--- src/rtl/pipe_reg_chain_if.sv ---
// Handshake bundle for pipe_reg_chain: upstream valid/ready/data, downstream
// valid/ready/data, and the live occupancy count.
interface pipe_reg_chain_if #(
  parameter int WIDTH = 8,
  parameter int DEPTH = 3
);
  localparam int OW = $clog2(DEPTH + 1);

  logic             in_valid;
  logic             in_ready;
  logic [WIDTH-1:0] in_data;
  logic             out_valid;
  logic             out_ready;
  logic [WIDTH-1:0] out_data;
  logic [OW-1:0]    occupancy;

  // The pipeline itself.
  modport slave (
    input  in_valid, in_data, out_ready,
    output in_ready, out_valid, out_data, occupancy
  );

  // Whoever feeds the pipeline and consumes its output.
  modport master (
    output in_valid, in_data, out_ready,
    input  in_ready, out_valid, out_data, occupancy
  );
endinterface

--- src/rtl/pipe_reg_chain.sv ---
// DEPTH-stage register pipeline with valid/ready flow control.
// Empty stages never block the stages behind them, so words pack towards the
// output under backpressure and full throughput is kept when out_ready is high.
// The ready path is purely combinational from the output stage back to the input.
module pipe_reg_chain #(
  parameter int               WIDTH     = 8,
  parameter int               DEPTH     = 3,
  parameter logic [WIDTH-1:0] RESET_VAL = '0
) (
  input  logic            clk,
  input  logic            reset,
  input  logic            clr,
  pipe_reg_chain_if.slave bus
);
  localparam int OW = $clog2(DEPTH + 1);

  logic [DEPTH-1:0] r_v;
  logic [WIDTH-1:0] r_d [DEPTH];
  logic [OW-1:0]    r_occ;

  logic [DEPTH-1:0] w_adv;
  logic             w_in_ready;
  logic             w_acc;
  logic             w_emit;

  // Advance chain, walked from the output stage towards the input stage.
  // clr kills the output handshake, which stalls the whole chain for that cycle.
  always_comb begin
    logic w_up;
    w_adv          = '0;
    w_up           = r_v[DEPTH-1] & bus.out_ready & ~clr;
    w_adv[DEPTH-1] = w_up;
    for (int i = DEPTH - 2; i >= 0; i--) begin
      w_up     = r_v[i] & (~r_v[i+1] | w_up);
      w_adv[i] = w_up;
    end
  end

  // Input is held off while reset is asserted even though the stages are
  // already cleared, so nothing looks accepted before release.
  assign w_in_ready = reset & ~clr & (~r_v[0] | w_adv[0]);
  assign w_acc      = bus.in_valid & w_in_ready;
  assign w_emit     = w_adv[DEPTH-1];

  assign bus.in_ready  = w_in_ready;
  assign bus.out_valid = r_v[DEPTH-1] & ~clr;
  assign bus.out_data  = r_d[DEPTH-1];
  assign bus.occupancy = r_occ;

  // Stage registers: async reset and sync flush restore RESET_VAL; otherwise
  // each stage loads from the one behind it on advance, or drops its valid bit
  // when it hands its word on without receiving a new one. Data of a stage
  // that empties is left alone.
  always_ff @(posedge clk or negedge reset) begin
    if (!reset) begin
      r_v   <= '0;
      r_occ <= '0;
      for (int i = 0; i < DEPTH; i++) r_d[i] <= RESET_VAL;
    end else if (clr) begin
      r_v   <= '0;
      r_occ <= '0;
      for (int i = 0; i < DEPTH; i++) r_d[i] <= RESET_VAL;
    end else begin
      if (w_acc) begin
        r_v[0] <= 1'b1;
        r_d[0] <= bus.in_data;
      end else if (w_adv[0]) begin
        r_v[0] <= 1'b0;
      end
      for (int i = 1; i < DEPTH; i++) begin
        if (w_adv[i-1]) begin
          r_v[i] <= 1'b1;
          r_d[i] <= r_d[i-1];
        end else if (w_adv[i]) begin
          r_v[i] <= 1'b0;
        end
      end
      r_occ <= r_occ + OW'(w_acc) - OW'(w_emit);
    end
  end
endmodule

--- src/flat_wrapper.sv ---
// flat-port wrapper written by rule: the top's interface ports become plain ports
module pipe_reg_chain_flat 
#(
  parameter int               WIDTH     = 8,
  parameter int               DEPTH     = 3,
  parameter logic [WIDTH-1:0] RESET_VAL = '0
)
  (clk, reset, clr, bus_in_valid, bus_in_data, bus_out_ready, bus_in_ready, bus_out_valid, bus_out_data, bus_occupancy);
  pipe_reg_chain_if #(.WIDTH(WIDTH), .DEPTH(DEPTH)) bus_i ();
  input  logic clk;
  input  logic reset;
  input  logic clr;
  input wire logic [$bits(bus_i.in_valid)-1:0] bus_in_valid;
  input wire logic [$bits(bus_i.in_data)-1:0] bus_in_data;
  input wire logic [$bits(bus_i.out_ready)-1:0] bus_out_ready;
  output wire logic [$bits(bus_i.in_ready)-1:0] bus_in_ready;
  output wire logic [$bits(bus_i.out_valid)-1:0] bus_out_valid;
  output wire logic [$bits(bus_i.out_data)-1:0] bus_out_data;
  output wire logic [$bits(bus_i.occupancy)-1:0] bus_occupancy;
  assign bus_i.in_valid = bus_in_valid;
  assign bus_i.in_data = bus_in_data;
  assign bus_i.out_ready = bus_out_ready;
  assign bus_in_ready = bus_i.in_ready;
  assign bus_out_valid = bus_i.out_valid;
  assign bus_out_data = bus_i.out_data;
  assign bus_occupancy = bus_i.occupancy;
  pipe_reg_chain #(.WIDTH(WIDTH), .DEPTH(DEPTH), .RESET_VAL(RESET_VAL)) u_core (.clk(clk), .reset(reset), .clr(clr), .bus(bus_i));
endmodule
--- config.mk ---
export PLATFORM = ihp-sg13g2
export DESIGN_NAME = pipe_reg_chain_flat
export DESIGN_NICKNAME = d
export VERILOG_FILES = /design/src/rtl/pipe_reg_chain_if.sv /design/src/rtl/pipe_reg_chain.sv /design/src/flat_wrapper.sv
export SDC_FILE = /design/constraint.sdc
export NUM_CORES = 1
export LEC_CHECK = 0
export BUFFER_PORTS_ARGS = -buffer_cell sg13g2_buf_2
export CAP_MARGIN = 30
export CORE_UTILIZATION = 54
export CTS_CLUSTER_DIAMETER = 40
export CTS_CLUSTER_SIZE = 5
export DETAILED_ROUTE_END_ITERATION = 8
export PLACE_DENSITY = 0.88
export SLEW_MARGIN = 30
export SYNTH_ARGS = -nofsm -noshare
export SYNTH_HDL_FRONTEND = slang
export SYNTH_SLANG_ARGS = --single-unit
--- constraint.sdc ---
create_clock -name clk -period 1.1 [get_ports clk]
set_input_delay 0.22 -clock clk [delete_from_list [all_inputs] [get_ports clk]]
set_output_delay 0.22 -clock clk [all_outputs]
set_load 0.05 [all_outputs]
==> out/qor.yml, run 1 <==
antenna_found_initial: 0
drt_pass1_iterations: 4
place_area_mm2: 0.00253
yosys_warnings: 1
synthMuxAreaShare: 0.0235
clock-root-buffer: "buf_2"
dr.first_iter.drc_count: 44
cts_num_sinks: 29
rsz0062_at_grt: "false"
final-seq-area_mm2: 0.00142
r2r_start: "u_core.r_v[2]$_DFFE_PN0P_"
pwr-share-comb: 0.052
finalCriticalPeriod_ns: 1.02
crit_arrival_ns: 0.80
slew_violations: 0
seqPwrFrac: 0.744
wl_per_cell_um: 20.9
critPathLaunch: "u_core.r_v[1]$_DFFE_PN0P_"
start_util: 0.591
tns_ns: 0
htree_levels: 3
multi_input_area_um2: 746
die_h_um: 100
area.growth.synth_to_final_pct: 14.3
power.density_mw_per_mm2: 740
vias: 949
syn_inst: 134
drt-vias-per-instance: 5.52
ir_worst_vdd_mv: 6.24
clkPwrFrac: 0.204
power.switching_w: 0.000302
num_rows: 16
fin_skew_ns: 0.00633
drive_gt1_frac: 0.221
synth_comb_area_leader: "simple AND/OR/NAND/NOR gates"
wl_metal3_mm: 1.56
num_io_pins: 25
end_kind: "primary output"
p_int_w: 0.00166
slew_headroom: 0.894
clock_latency_ns: 0.23
status: "complete, no violations"
final_nets: 184
diodes: 0
drv_fanout: 0
total_leakage_power_nw: 93.7
worst_slew_pin_slew_ns: 0.265
grt_max_degree: 9
avgSynthCellArea_um2: 17.3
place.gp.congestion: 0.474
required_ns: 0.88
critPathSlowestCell: "dfrbpq_1"
clk_pin_slew_ns: 0.05
nFillCells: 185
synthXorXnorAreaFrac: 0
critical-path-max-stage-delay_ns: 0.23
cts_tree: "done"
postRouteAntennaNets: 0
drt-total-wl_mm: 3.59
route.metal4.wl_um: 42
path_cells: "and2_2 -> a21oi_1 -> buf_2"
grt_pass1_vias: 974
min_period_over_period: 0.929
synth_compound_area_frac: 0.123
hold_class: "in -> reg"
grt_first_pass_wirelength_mm: 5.45
cts_made_buffers: 9
port-buffer-count: 24
max_freq_ghz: 0.979
synth_nets: 147
synth-seq-area-share: 0.614
switching_share: 0.154
groute.usage.overall: 0.0525
path_max_fanout: 5
die_area_mm2: 0.0101
synth-simple-area-share: 0.175
ys_seq_elements: 29
grt_remaining_overflow: 0
worst_setup_path_start_kind: "flip-flop"
drcViolationCount: 0
die_w_um: 100
synthDistinctLibCells: 18
clock_path_buffers: 2
maxCapViolations: 0
netlist_area_mm2: 0.00232
taps: 0
setup_violations: 0
final-hold-violation-count: 0
hpwl_mm: 2.79
hold-worst-slack_ns: 0.153
wl_metal2_mm: 1.98
core_area_mm2: 0.00392
hold_start: "bus_in_data[7]"
crit_type: "reg -> out"
final_area_mm2: 0.00265
top_layer: "Metal4"
[final timing paths]
kind	end	slack (ns)	cells past startpoint
setup / recovery	bus_in_ready	0.08	3
hold / removal	u_core.r_d[23]$_DFFE_PN0P_	0.15	3
setup reg to reg	u_core.r_d[17]$_DFFE_PN0P_	0.09	6
hold reg to reg	u_core.bus.out_data[2]$_DFFE_PN0P_	0.30	2
max in group asynchronous	u_core.r_d[16]$_DFFE_PN0P_	0.34	4
min in group asynchronous	u_core.r_v[0]$_DFFE_PN0P_	0.35	2
[worst max-delay path, delay by kind of cell, from the launching register on]
| family | cells | cell delay [ns] |
|---|---|---|
| compound gates | 1 | 0.07 |
| simple gates | 1 | 0.14 |
| buf+inv | 1 | 0.14 |
| flops | 1 | 0.23 |
[sequential cells by signal, indices dropped and copies added (netlist names)]
| name | count |
|---|---|
| u_core.r_d | 16 |
| u_core.r_v | 3 |
| u_core.bus.out_data | 8 |
| u_core.bus.occupancy | 2 |
[repair_timing]
| item | 4_1_cts | 5_1_grt |
|---|---|---|
| setup endpoints to repair | 0 | 1 |
| hold buffers | 0 | 0 |
| resized for setup | 0 | 1 |
| setup buffers | 0 | 2 |
[final cells by class]
cell class / instances / area share
clock buffer: 9 / 0.0308
clock inverter: 3 / 0.00617
inverter: 11 / 0.0226
multi-input combinational: 82 / 0.282
sequential: 29 / 0.537
timing repair buffer: 38 / 0.122
[through the flow]
| step | utilization | total power [W] | cells | worst slack, ns |
|---|---|---|---|---|
| floorplan | - | 0.00153 | 134 | 0.0698 |
| global placement | 0.646 | 0.00158 | 158 | 0.134 |
| detailed placement | 0.646 | 0.00158 | 158 | 0.0934 |
| CTS | 0.671 | 0.00197 | 170 | 0.000474 |
| global route | 0.675 | 0.00202 | 172 | 0.0120 |
| finish | 0.675 | 0.00196 | 172 | 0.0784 |
[power groups by stage]
stage / Sequential [W] / Combinational, W / Clock, W
4_1_cts: 0.00146 / 0.000102 / 0.000410
6_report: 0.00146 / 0.000101 / 0.000399
5_1_grt: 0.00146 / 0.000111 / 0.000449
3_3_place_gp: 0.00148 / 0.0000976 / 0
2_1_floorplan: 0.00148 / 0.0000452 / 0
3_5_place_dp: 0.00148 / 0.000101 / 0
[layout by cell type (no fill, tap or decap), drive strengths merged]
master	instances
buf	47
nand2	32
dfrbpq	29
a21oi	15
inv	14
a22oi	9
o21ai	5
nor2	5
nand2b	4
nand3b	3
mux2	3
nor2b	3
and2	1
or2	1
and3	1
[cells in the mapped netlist (all sizes together)]
cell type | n | area (um^2)
dfrbpq | 29 | 1420
a22oi | 9 | 97.6
and3 | 1 | 12.7
inv | 11 | 59.9
mux2 | 3 | 54.4
and2 | 1 | 9.07
buf | 12 | 90.7
nor2 | 5 | 36.3
nand2 | 32 | 232
nand2b | 4 | 36.3
nand3b | 3 | 38.1
o21ai | 5 | 45.4
nor2b | 3 | 30.8
a21oi | 15 | 142
or2 | 1 | 9.07
[metal layers]
layer | GRT usage | up-vias
Metal1 | - | 527
Metal2 | 0.127 | 414
Metal3 | 0.0874 | 8
Metal4 | 0 | 0
Metal5 | 0 | -
[kinds of logic after synthesis]
kind of cell | after synthesis
AOI/OAI and AO/OA | 29
buffers and inverters | 23
DFF | 29
muxes | 3
and+or+nand+nor | 50
(Power assumes the default switching activity.)
==> run 2, diff against run 1 <==
- CORE_UTILIZATION: 54 -> 40
- PLACE_DENSITY: 0.88 -> 0.7
- REMOVE_ABC_BUFFERS: not set -> 1
==> run 2 against run 1 <==
Against the previous run: flip-flop and latch count stayed put; utilization is 17 points lower; register-to-register slack better by 0.02 ns; critical path depth is 1 higher; setup slack worse by 0.010 ns; combinational power is 4% higher; sequential share of layout area is 1.5 points lower; non-clock buffer count is 1 lower; fmax is 1.0% lower; clock power is 36% higher; critical endpoint unchanged.
==> out/qor.yml, run 2 (same netlist as run 1, synthesis figures left out) <==
setup_violations: 0  # unchanged
cts_num_sinks: 29  # unchanged
switching_share: 0.145  # was 0.154
hpwl_mm: 2.71  # was 2.79 mm
cpLargestDelayFamily: "buffers and inverters"  # was flip-flops
core_area_mm2: 0.00541  # was 0.00392 mm^2
max_freq_ghz: 0.969  # was 0.979 GHz
nFillCells: 322  # was 185
grt_first_pass_wirelength_mm: 5.72  # was 5.45 mm
ctsHoldBuffers: 0  # unchanged
grt_pass1_vias: 980  # was 974
clock-root-buffer: "buf_4"  # was buf_2
final_nets: 183  # was 184
critical-path-max-stage-delay_ns: 0.20  # was 0.23 ns
num_io_pins: 25  # unchanged
maxCapViolations: 0  # unchanged
worst_slew_pin_slew_ns: 0.273  # was 0.265 ns
ir_worst_vdd_mv: 4.40  # was 6.24 mV
start_util: 0.428  # was 0.591
grt_max_degree: 9  # unchanged
wl_metal2_mm: 1.85  # was 1.98 mm
finalCriticalPeriod_ns: 1.03  # was 1.02 ns
min_period_over_period: 0.938  # was 0.929
drv_fanout: 0  # unchanged
htree_levels: 3  # unchanged
groute.usage.overall: 0.0434  # was 0.0525
port-buffer-count: 24  # unchanged
rsz0062_at_grt: "true"  # was false
taps: 0  # unchanged
clock_path_buffers: 2  # unchanged
hold_start: "bus_in_data[1]"  # was bus_in_data[7]
slew_violations: 0  # unchanged
status: "complete, no violations"  # unchanged
power.density_mw_per_mm2: 775  # was 740 mW/mm^2
seqPwrFrac: 0.693  # was 0.744
place_area_mm2: 0.00256  # was 0.00253 mm^2
die_area_mm2: 0.0123  # was 0.0101 mm^2
final_util: 0.504  # was 0.675
fin_cells: 171  # was 172
clkPwrFrac: 0.257  # was 0.204
num_rows: 19  # was 16
total_leakage_power_nw: 179  # was 93.7 nW
drive_gt1_frac: 0.228  # was 0.221
p_int_w: 0.00180  # was 0.00166 W
place.gp.congestion: 0.487  # was 0.474
diodes: 0  # unchanged
area.growth.synth_to_final_pct: 17.7  # was 14.3%
cts_made_buffers: 9  # unchanged
die_w_um: 111  # was 100 um
crit_arrival_ns: 0.81  # was 0.80 ns
clk_pin_slew_ns: 0.04  # was 0.05 ns
final_area_mm2: 0.00273  # was 0.00265 mm^2
place_inst: 158  # unchanged
drt-vias-per-instance: 5.39  # was 5.52
wl_metal3_mm: 1.55  # was 1.56 mm
die_h_um: 111  # was 100 um
clock_latency_ns: 0.21  # was 0.23 ns
crit_type: "reg -> out"  # unchanged
drt_pass1_iterations: 4  # unchanged
fin_skew_ns: 0.00327  # was 0.00633 ns
final_cell_mix: "nand2_1, dfrbpq_1, buf_2"  # was buf_2, nand2_1, dfrbpq_1
final_common_cell: "nand2_1"  # was buf_2
r2r_start: "u_core.r_v[2]$_DFFE_PN0P_"  # unchanged
path_cells: "nor2b_2 -> buf_1 -> a21oi_1 -> buf_4"  # was and2_2 -> a21oi_1 -> buf_2
critPathSlowestCell: "dfrbpq_2"  # was dfrbpq_1
critPathLaunch: "u_core.r_v[2]$_DFFE_PN0P_"  # was u_core.r_v[1]$_DFFE_PN0P_
cts_tree: "done"  # unchanged
antenna_found_initial: 0  # unchanged
hold_class: "in -> reg"  # unchanged
crit_buf_inv: 2  # was 1
path_max_fanout: 4  # was 5
required_ns: 0.88  # about the same
end_kind: "primary output"  # unchanged
slew_headroom: 0.891  # was 0.894
hold_depth: 3  # unchanged
grt_remaining_overflow: 0  # unchanged
drcViolationCount: 0  # unchanged
pwr-share-comb: 0.050  # was 0.052
r2r_cells: 7  # was 6
route.metal4.wl_um: 23  # was 42 um
vias: 922  # was 949
max_flop_register: "u_core.r_d"  # unchanged
drt-total-wl_mm: 3.43  # was 3.59 mm
final-hold-violation-count: 0  # unchanged
largest_register_ffs: 16  # unchanged
dr.first_iter.drc_count: 54  # was 44
cp.depth: 4  # was 3
power.switching_w: 0.000306  # was 0.000302 W
wl_per_cell_um: 20.0  # was 20.9 um
postRouteAntennaNets: 0  # unchanged
worst_setup_path_start_kind: "flip-flop"  # unchanged
[run 2: cell types whose count changed in the layout (fill, tap and decap cells not counted)]
cell,previous run,this run
dfrbpq_1,29,28
and2_1,0,1
dfrbpq_2,0,1
buf_4,0,10
buf_8,0,2
buf_2,35,24
buf_1,12,10
and2_2,1,0
[run 2: repair_timing]
item	in CTS	in global routing
pin swaps	0	0
endpoints found under the hold margin	0	0
setup endpoints to repair	1	2
setup buffers	1	0
resized for setup	1	1
[run 2: metal layers]
metal / part of all wire / GRT usage
Metal3: 0.45 / 0.0681
Metal2: 0.54 / 0.111
Metal5: 0 / 0
Metal4: 0.0067 / 0
[run 2: stage by stage]
| stage | total power (W) | setup WS, ns | hold WS (ns) | TNS, ns |
|---|---|---|---|---|
| floorplan | 0.00152 | 0.0756 | 0.267 | 0 |
| global placement | 0.00158 | 0.0956 | 0.286 | 0 |
| detailed placement | 0.00158 | 0.0791 | 0.286 | 0 |
| CTS | 0.00213 | 0.0467 | 0.163 | 0 |
| global route | 0.00219 | -0.00374 | 0.153 | -0.00573 |
| finish | 0.00211 | 0.0681 | 0.168 | 0 |
[run 2: path summary, 6_finish.rpt]
| check | endpoint | slack (ns) |
|---|---|---|
| max | bus_in_ready | 0.07 |
| min | u_core.r_d[17]$_DFFE_PN0P_ | 0.17 |
| max reg2reg | u_core.r_d[20]$_DFFE_PN0P_ | 0.11 |
| min reg2reg | u_core.bus.out_data[3]$_DFFE_PN0P_ | 0.30 |
| max in group asynchronous | u_core.r_d[8]$_DFFE_PN0P_ | 0.48 |
| min in group asynchronous | u_core.bus.occupancy[0]$_DFF_PN0_ | 0.35 |
[run 2: layout make-up]
type	count	area (um^2)	area share
Clock buffer	9	131	0.0479
Inverter	11	59.9	0.0220
Timing Repair Buffer	37	352	0.129
Multi-Input combinational cell	82	744	0.273
Clock inverter	3	16.3	0.00599
Sequential cell	29	1420	0.522
[run 2: worst min-delay path: stages]
cell and delay, ns:
buf_2 0.06, nand2_1 0.03, o21ai_1 0.04
[run 2: power by group through the flow]
stage,registers [W],clock network [W],logic [W]
after floorplan,0.00149,0,0.0000383
after global placement,0.00148,0,0.000103
after detailed placement,0.00148,0,0.000105
after CTS,0.00146,0.000564,0.000107
after global routing,0.00146,0.000608,0.000117
final,0.00146,0.000542,0.000105
==> run 3, diff against run 2 <==
- HOLD_SLACK_MARGIN: not set -> 0.03
- REMOVE_ABC_BUFFERS: 1 -> not set
- SKIP_CTS_REPAIR_TIMING: not set -> 1
==> run 3 against run 2 <==
Against the previous run: worst hold slack lost 0.0010 ns; final cell count up 2.3%; routed wire length rose by 2.3%; final area up 0.33%; utilization up 0.17 points; clock power increased by 2%; critical path depth fell by 1; sequential share of layout area fell by 0.24 points; register-to-register slack barely moved; flip-flop and latch count is the same; non-clock buffer count up 4; critical path type unchanged; critical endpoint unchanged.
==> out/qor.yml, run 3 (same netlist as run 1, synthesis figures left out) <==
die_h_um: 111  # unchanged
clock_path_buffers: 2  # unchanged
power.density_mw_per_mm2: 776  # was 775 mW/mm^2
path_max_fanout: 5  # was 4
diodes: 0  # unchanged
drt_pass1_iterations: 4  # unchanged
final-hold-violation-count: 0  # unchanged
grt_max_degree: 9  # unchanged
start_util: 0.428  # unchanged
final_common_cell: "nand2_1"  # unchanged
grt_pass1_vias: 990  # was 980
place.gp.congestion: 0.494  # was 0.487
dr.first_iter.drc_count: 50  # was 54
switching_share: 0.150  # was 0.145
worst_setup_path_start_kind: "flip-flop"  # unchanged
critical-path-max-stage-delay_ns: 0.21  # was 0.20 ns
total_power_w: 0.00212  # was 0.00211 W
cts_made_buffers: 9  # unchanged
clock-root-buffer: "buf_4"  # unchanged
slew_violations: 0  # unchanged
cts_tree: "done"  # unchanged
port-buffer-count: 24  # unchanged
hold_class: "in -> reg"  # unchanged
postRouteAntennaNets: 0  # unchanged
setup_violations: 0  # unchanged
drcViolationCount: 0  # unchanged
required_ns: 0.88  # about the same
total_leakage_power_nw: 178  # was 179 nW
grt_first_pass_wirelength_mm: 5.84  # was 5.72 mm
fin_skew_ns: 0.00471  # was 0.00327 ns
tns_ns: 0  # unchanged
num_io_pins: 25  # unchanged
drt-total-wl_mm: 3.51  # was 3.43 mm
seqPwrFrac: 0.690  # was 0.693
drive_gt1_frac: 0.223  # was 0.228
num_rows: 19  # unchanged
cts_num_sinks: 29  # unchanged
ir_worst_vdd_mv: 5.64  # was 4.40 mV
power.switching_w: 0.000318  # was 0.000306 W
final-seq-area_mm2: 0.00142  # about the same
hpwl_mm: 2.71  # about the same
clk_pin_slew_ns: 0.04  # about the same
critPathSlowestCell: "dfrbpq_1"  # was dfrbpq_2
finalCriticalPeriod_ns: 1.01  # was 1.03 ns
hold-worst-slack_ns: 0.167  # was 0.168 ns
crit_buf_inv: 1  # was 2
largest_register_ffs: 16  # unchanged
max_freq_ghz: 0.993  # was 0.969 GHz
vias: 955  # was 922
slew_headroom: 0.893  # was 0.891
htree_levels: 3  # unchanged
maxCapViolations: 0  # unchanged
taps: 0  # unchanged
min_period_over_period: 0.915  # was 0.938
drt-vias-per-instance: 5.46  # was 5.39
wl_per_cell_um: 20.0  # about the same
p_int_w: 0.00180  # about the same
area.growth.synth_to_final_pct: 18.1  # was 17.7%
final_cell_mix: "nand2_1, dfrbpq_1, buf_2"  # unchanged
final_nets: 187  # was 183
die_area_mm2: 0.0123  # unchanged
nFillCells: 324  # was 322
groute.usage.overall: 0.0446  # was 0.0434
drv_fanout: 0  # unchanged
cpLargestDelayFamily: "flip-flops"  # was buffers and inverters
multi_input_area_um2: 744  # unchanged
clkPwrFrac: 0.261  # was 0.257
grt_remaining_overflow: 0  # unchanged
rsz0062_at_grt: "false"  # was true
die_w_um: 111  # unchanged
status: "complete, no violations"  # unchanged
max_flop_register: "u_core.r_d"  # unchanged
worst_slew_pin_slew_ns: 0.267  # was 0.273 ns
end_kind: "primary output"  # unchanged
path_cells: "and2_1 -> a21oi_1 -> buf_2"  # was nor2b_2 -> buf_1 -> a21oi_1 -> buf_4
crit_arrival_ns: 0.79  # was 0.81 ns
crit_type: "reg -> out"  # unchanged
antenna_found_initial: 0  # unchanged
core_area_mm2: 0.00541  # unchanged
pwr-share-comb: 0.049  # was 0.050
clock_latency_ns: 0.22  # was 0.21 ns
run 3: cell count changes in the layout (fill, tap and decap cells not counted), sizes merged:
cell / delta
buf: +4
run 3: stage by stage:
| stage | std cells | setup WS (ns) | cell area, um^2 | util |
|---|---|---|---|---|
| global route | 175 | 0.00358 | 2730 | 0.505 |
| detailed placement | 160 | 0.116 | 2560 | 0.474 |
| CTS | 172 | 0.0136 | 2710 | 0.501 |
| finish | 175 | 0.0933 | 2730 | 0.505 |
| floorplan | 134 | 0.0698 | 2320 | - |
| global placement | 160 | 0.133 | 2560 | 0.474 |
run 3: cell type report:
| cell class | count | share of cell area |
|---|---|---|
| Inverter | 11 | 0.0219 |
| Timing Repair Buffer | 41 | 0.133 |
| Clock buffer | 9 | 0.0478 |
| Clock inverter | 3 | 0.00597 |
| Multi-Input combinational cell | 82 | 0.272 |
| Sequential cell | 29 | 0.520 |
run 3: per-layer routing:
metal / track usage / part of all wire / wire length (um) / vias to the layer above
Metal2: 0.109 / 0.53 / 1870 / 410
Metal5: 0 / 0 / 0 / -
Metal4: 0 / 0.0051 / 18 / 0
Metal3: 0.0736 / 0.46 / 1620 / 8
Metal1: - / - / - / 537
run 3: path summary, 6_finish.rpt:
check	from	to	slack (ns)	depth (start not counted)
worst max-delay path	u_core.r_v[1]$_DFFE_PN0P_	bus_in_ready	0.09	3
worst min register to register	u_core.bus.out_data[6]$_DFFE_PN0P_	u_core.bus.out_data[6]$_DFFE_PN0P_	0.30	2
max in group asynchronous	reset	u_core.r_d[17]$_DFFE_PN0P_	0.47	3
worst max register to register	u_core.r_v[2]$_DFFE_PN0P_	u_core.r_d[22]$_DFFE_PN0P_	0.12	7
min in group asynchronous	reset	u_core.bus.occupancy[0]$_DFF_PN0_	0.34	2
worst min-delay path	bus_in_data[3]	u_core.r_d[19]$_DFFE_PN0P_	0.17	3
run 3: power groups by stage:
stage               Combinational (W)  Clock [W]  Sequential, W
finish                       0.000104   0.000553        0.00146
CTS                          0.000105   0.000570        0.00146
global placement             0.000102          0        0.00148
floorplan                   0.0000452          0        0.00148
global route                 0.000116   0.000620        0.00146
detailed placement           0.000105          0        0.00148
run 3: worst register-to-register path: stages, from the launching register on:
cell and delay (ns):
dfrbpq_1 0.21, nor2b_2 0.14, buf_2 0.09, a21oi_2 0.08
buf_8 0.10, buf_1 0.08, nand2b_1 0.08, a21oi_1 0.08
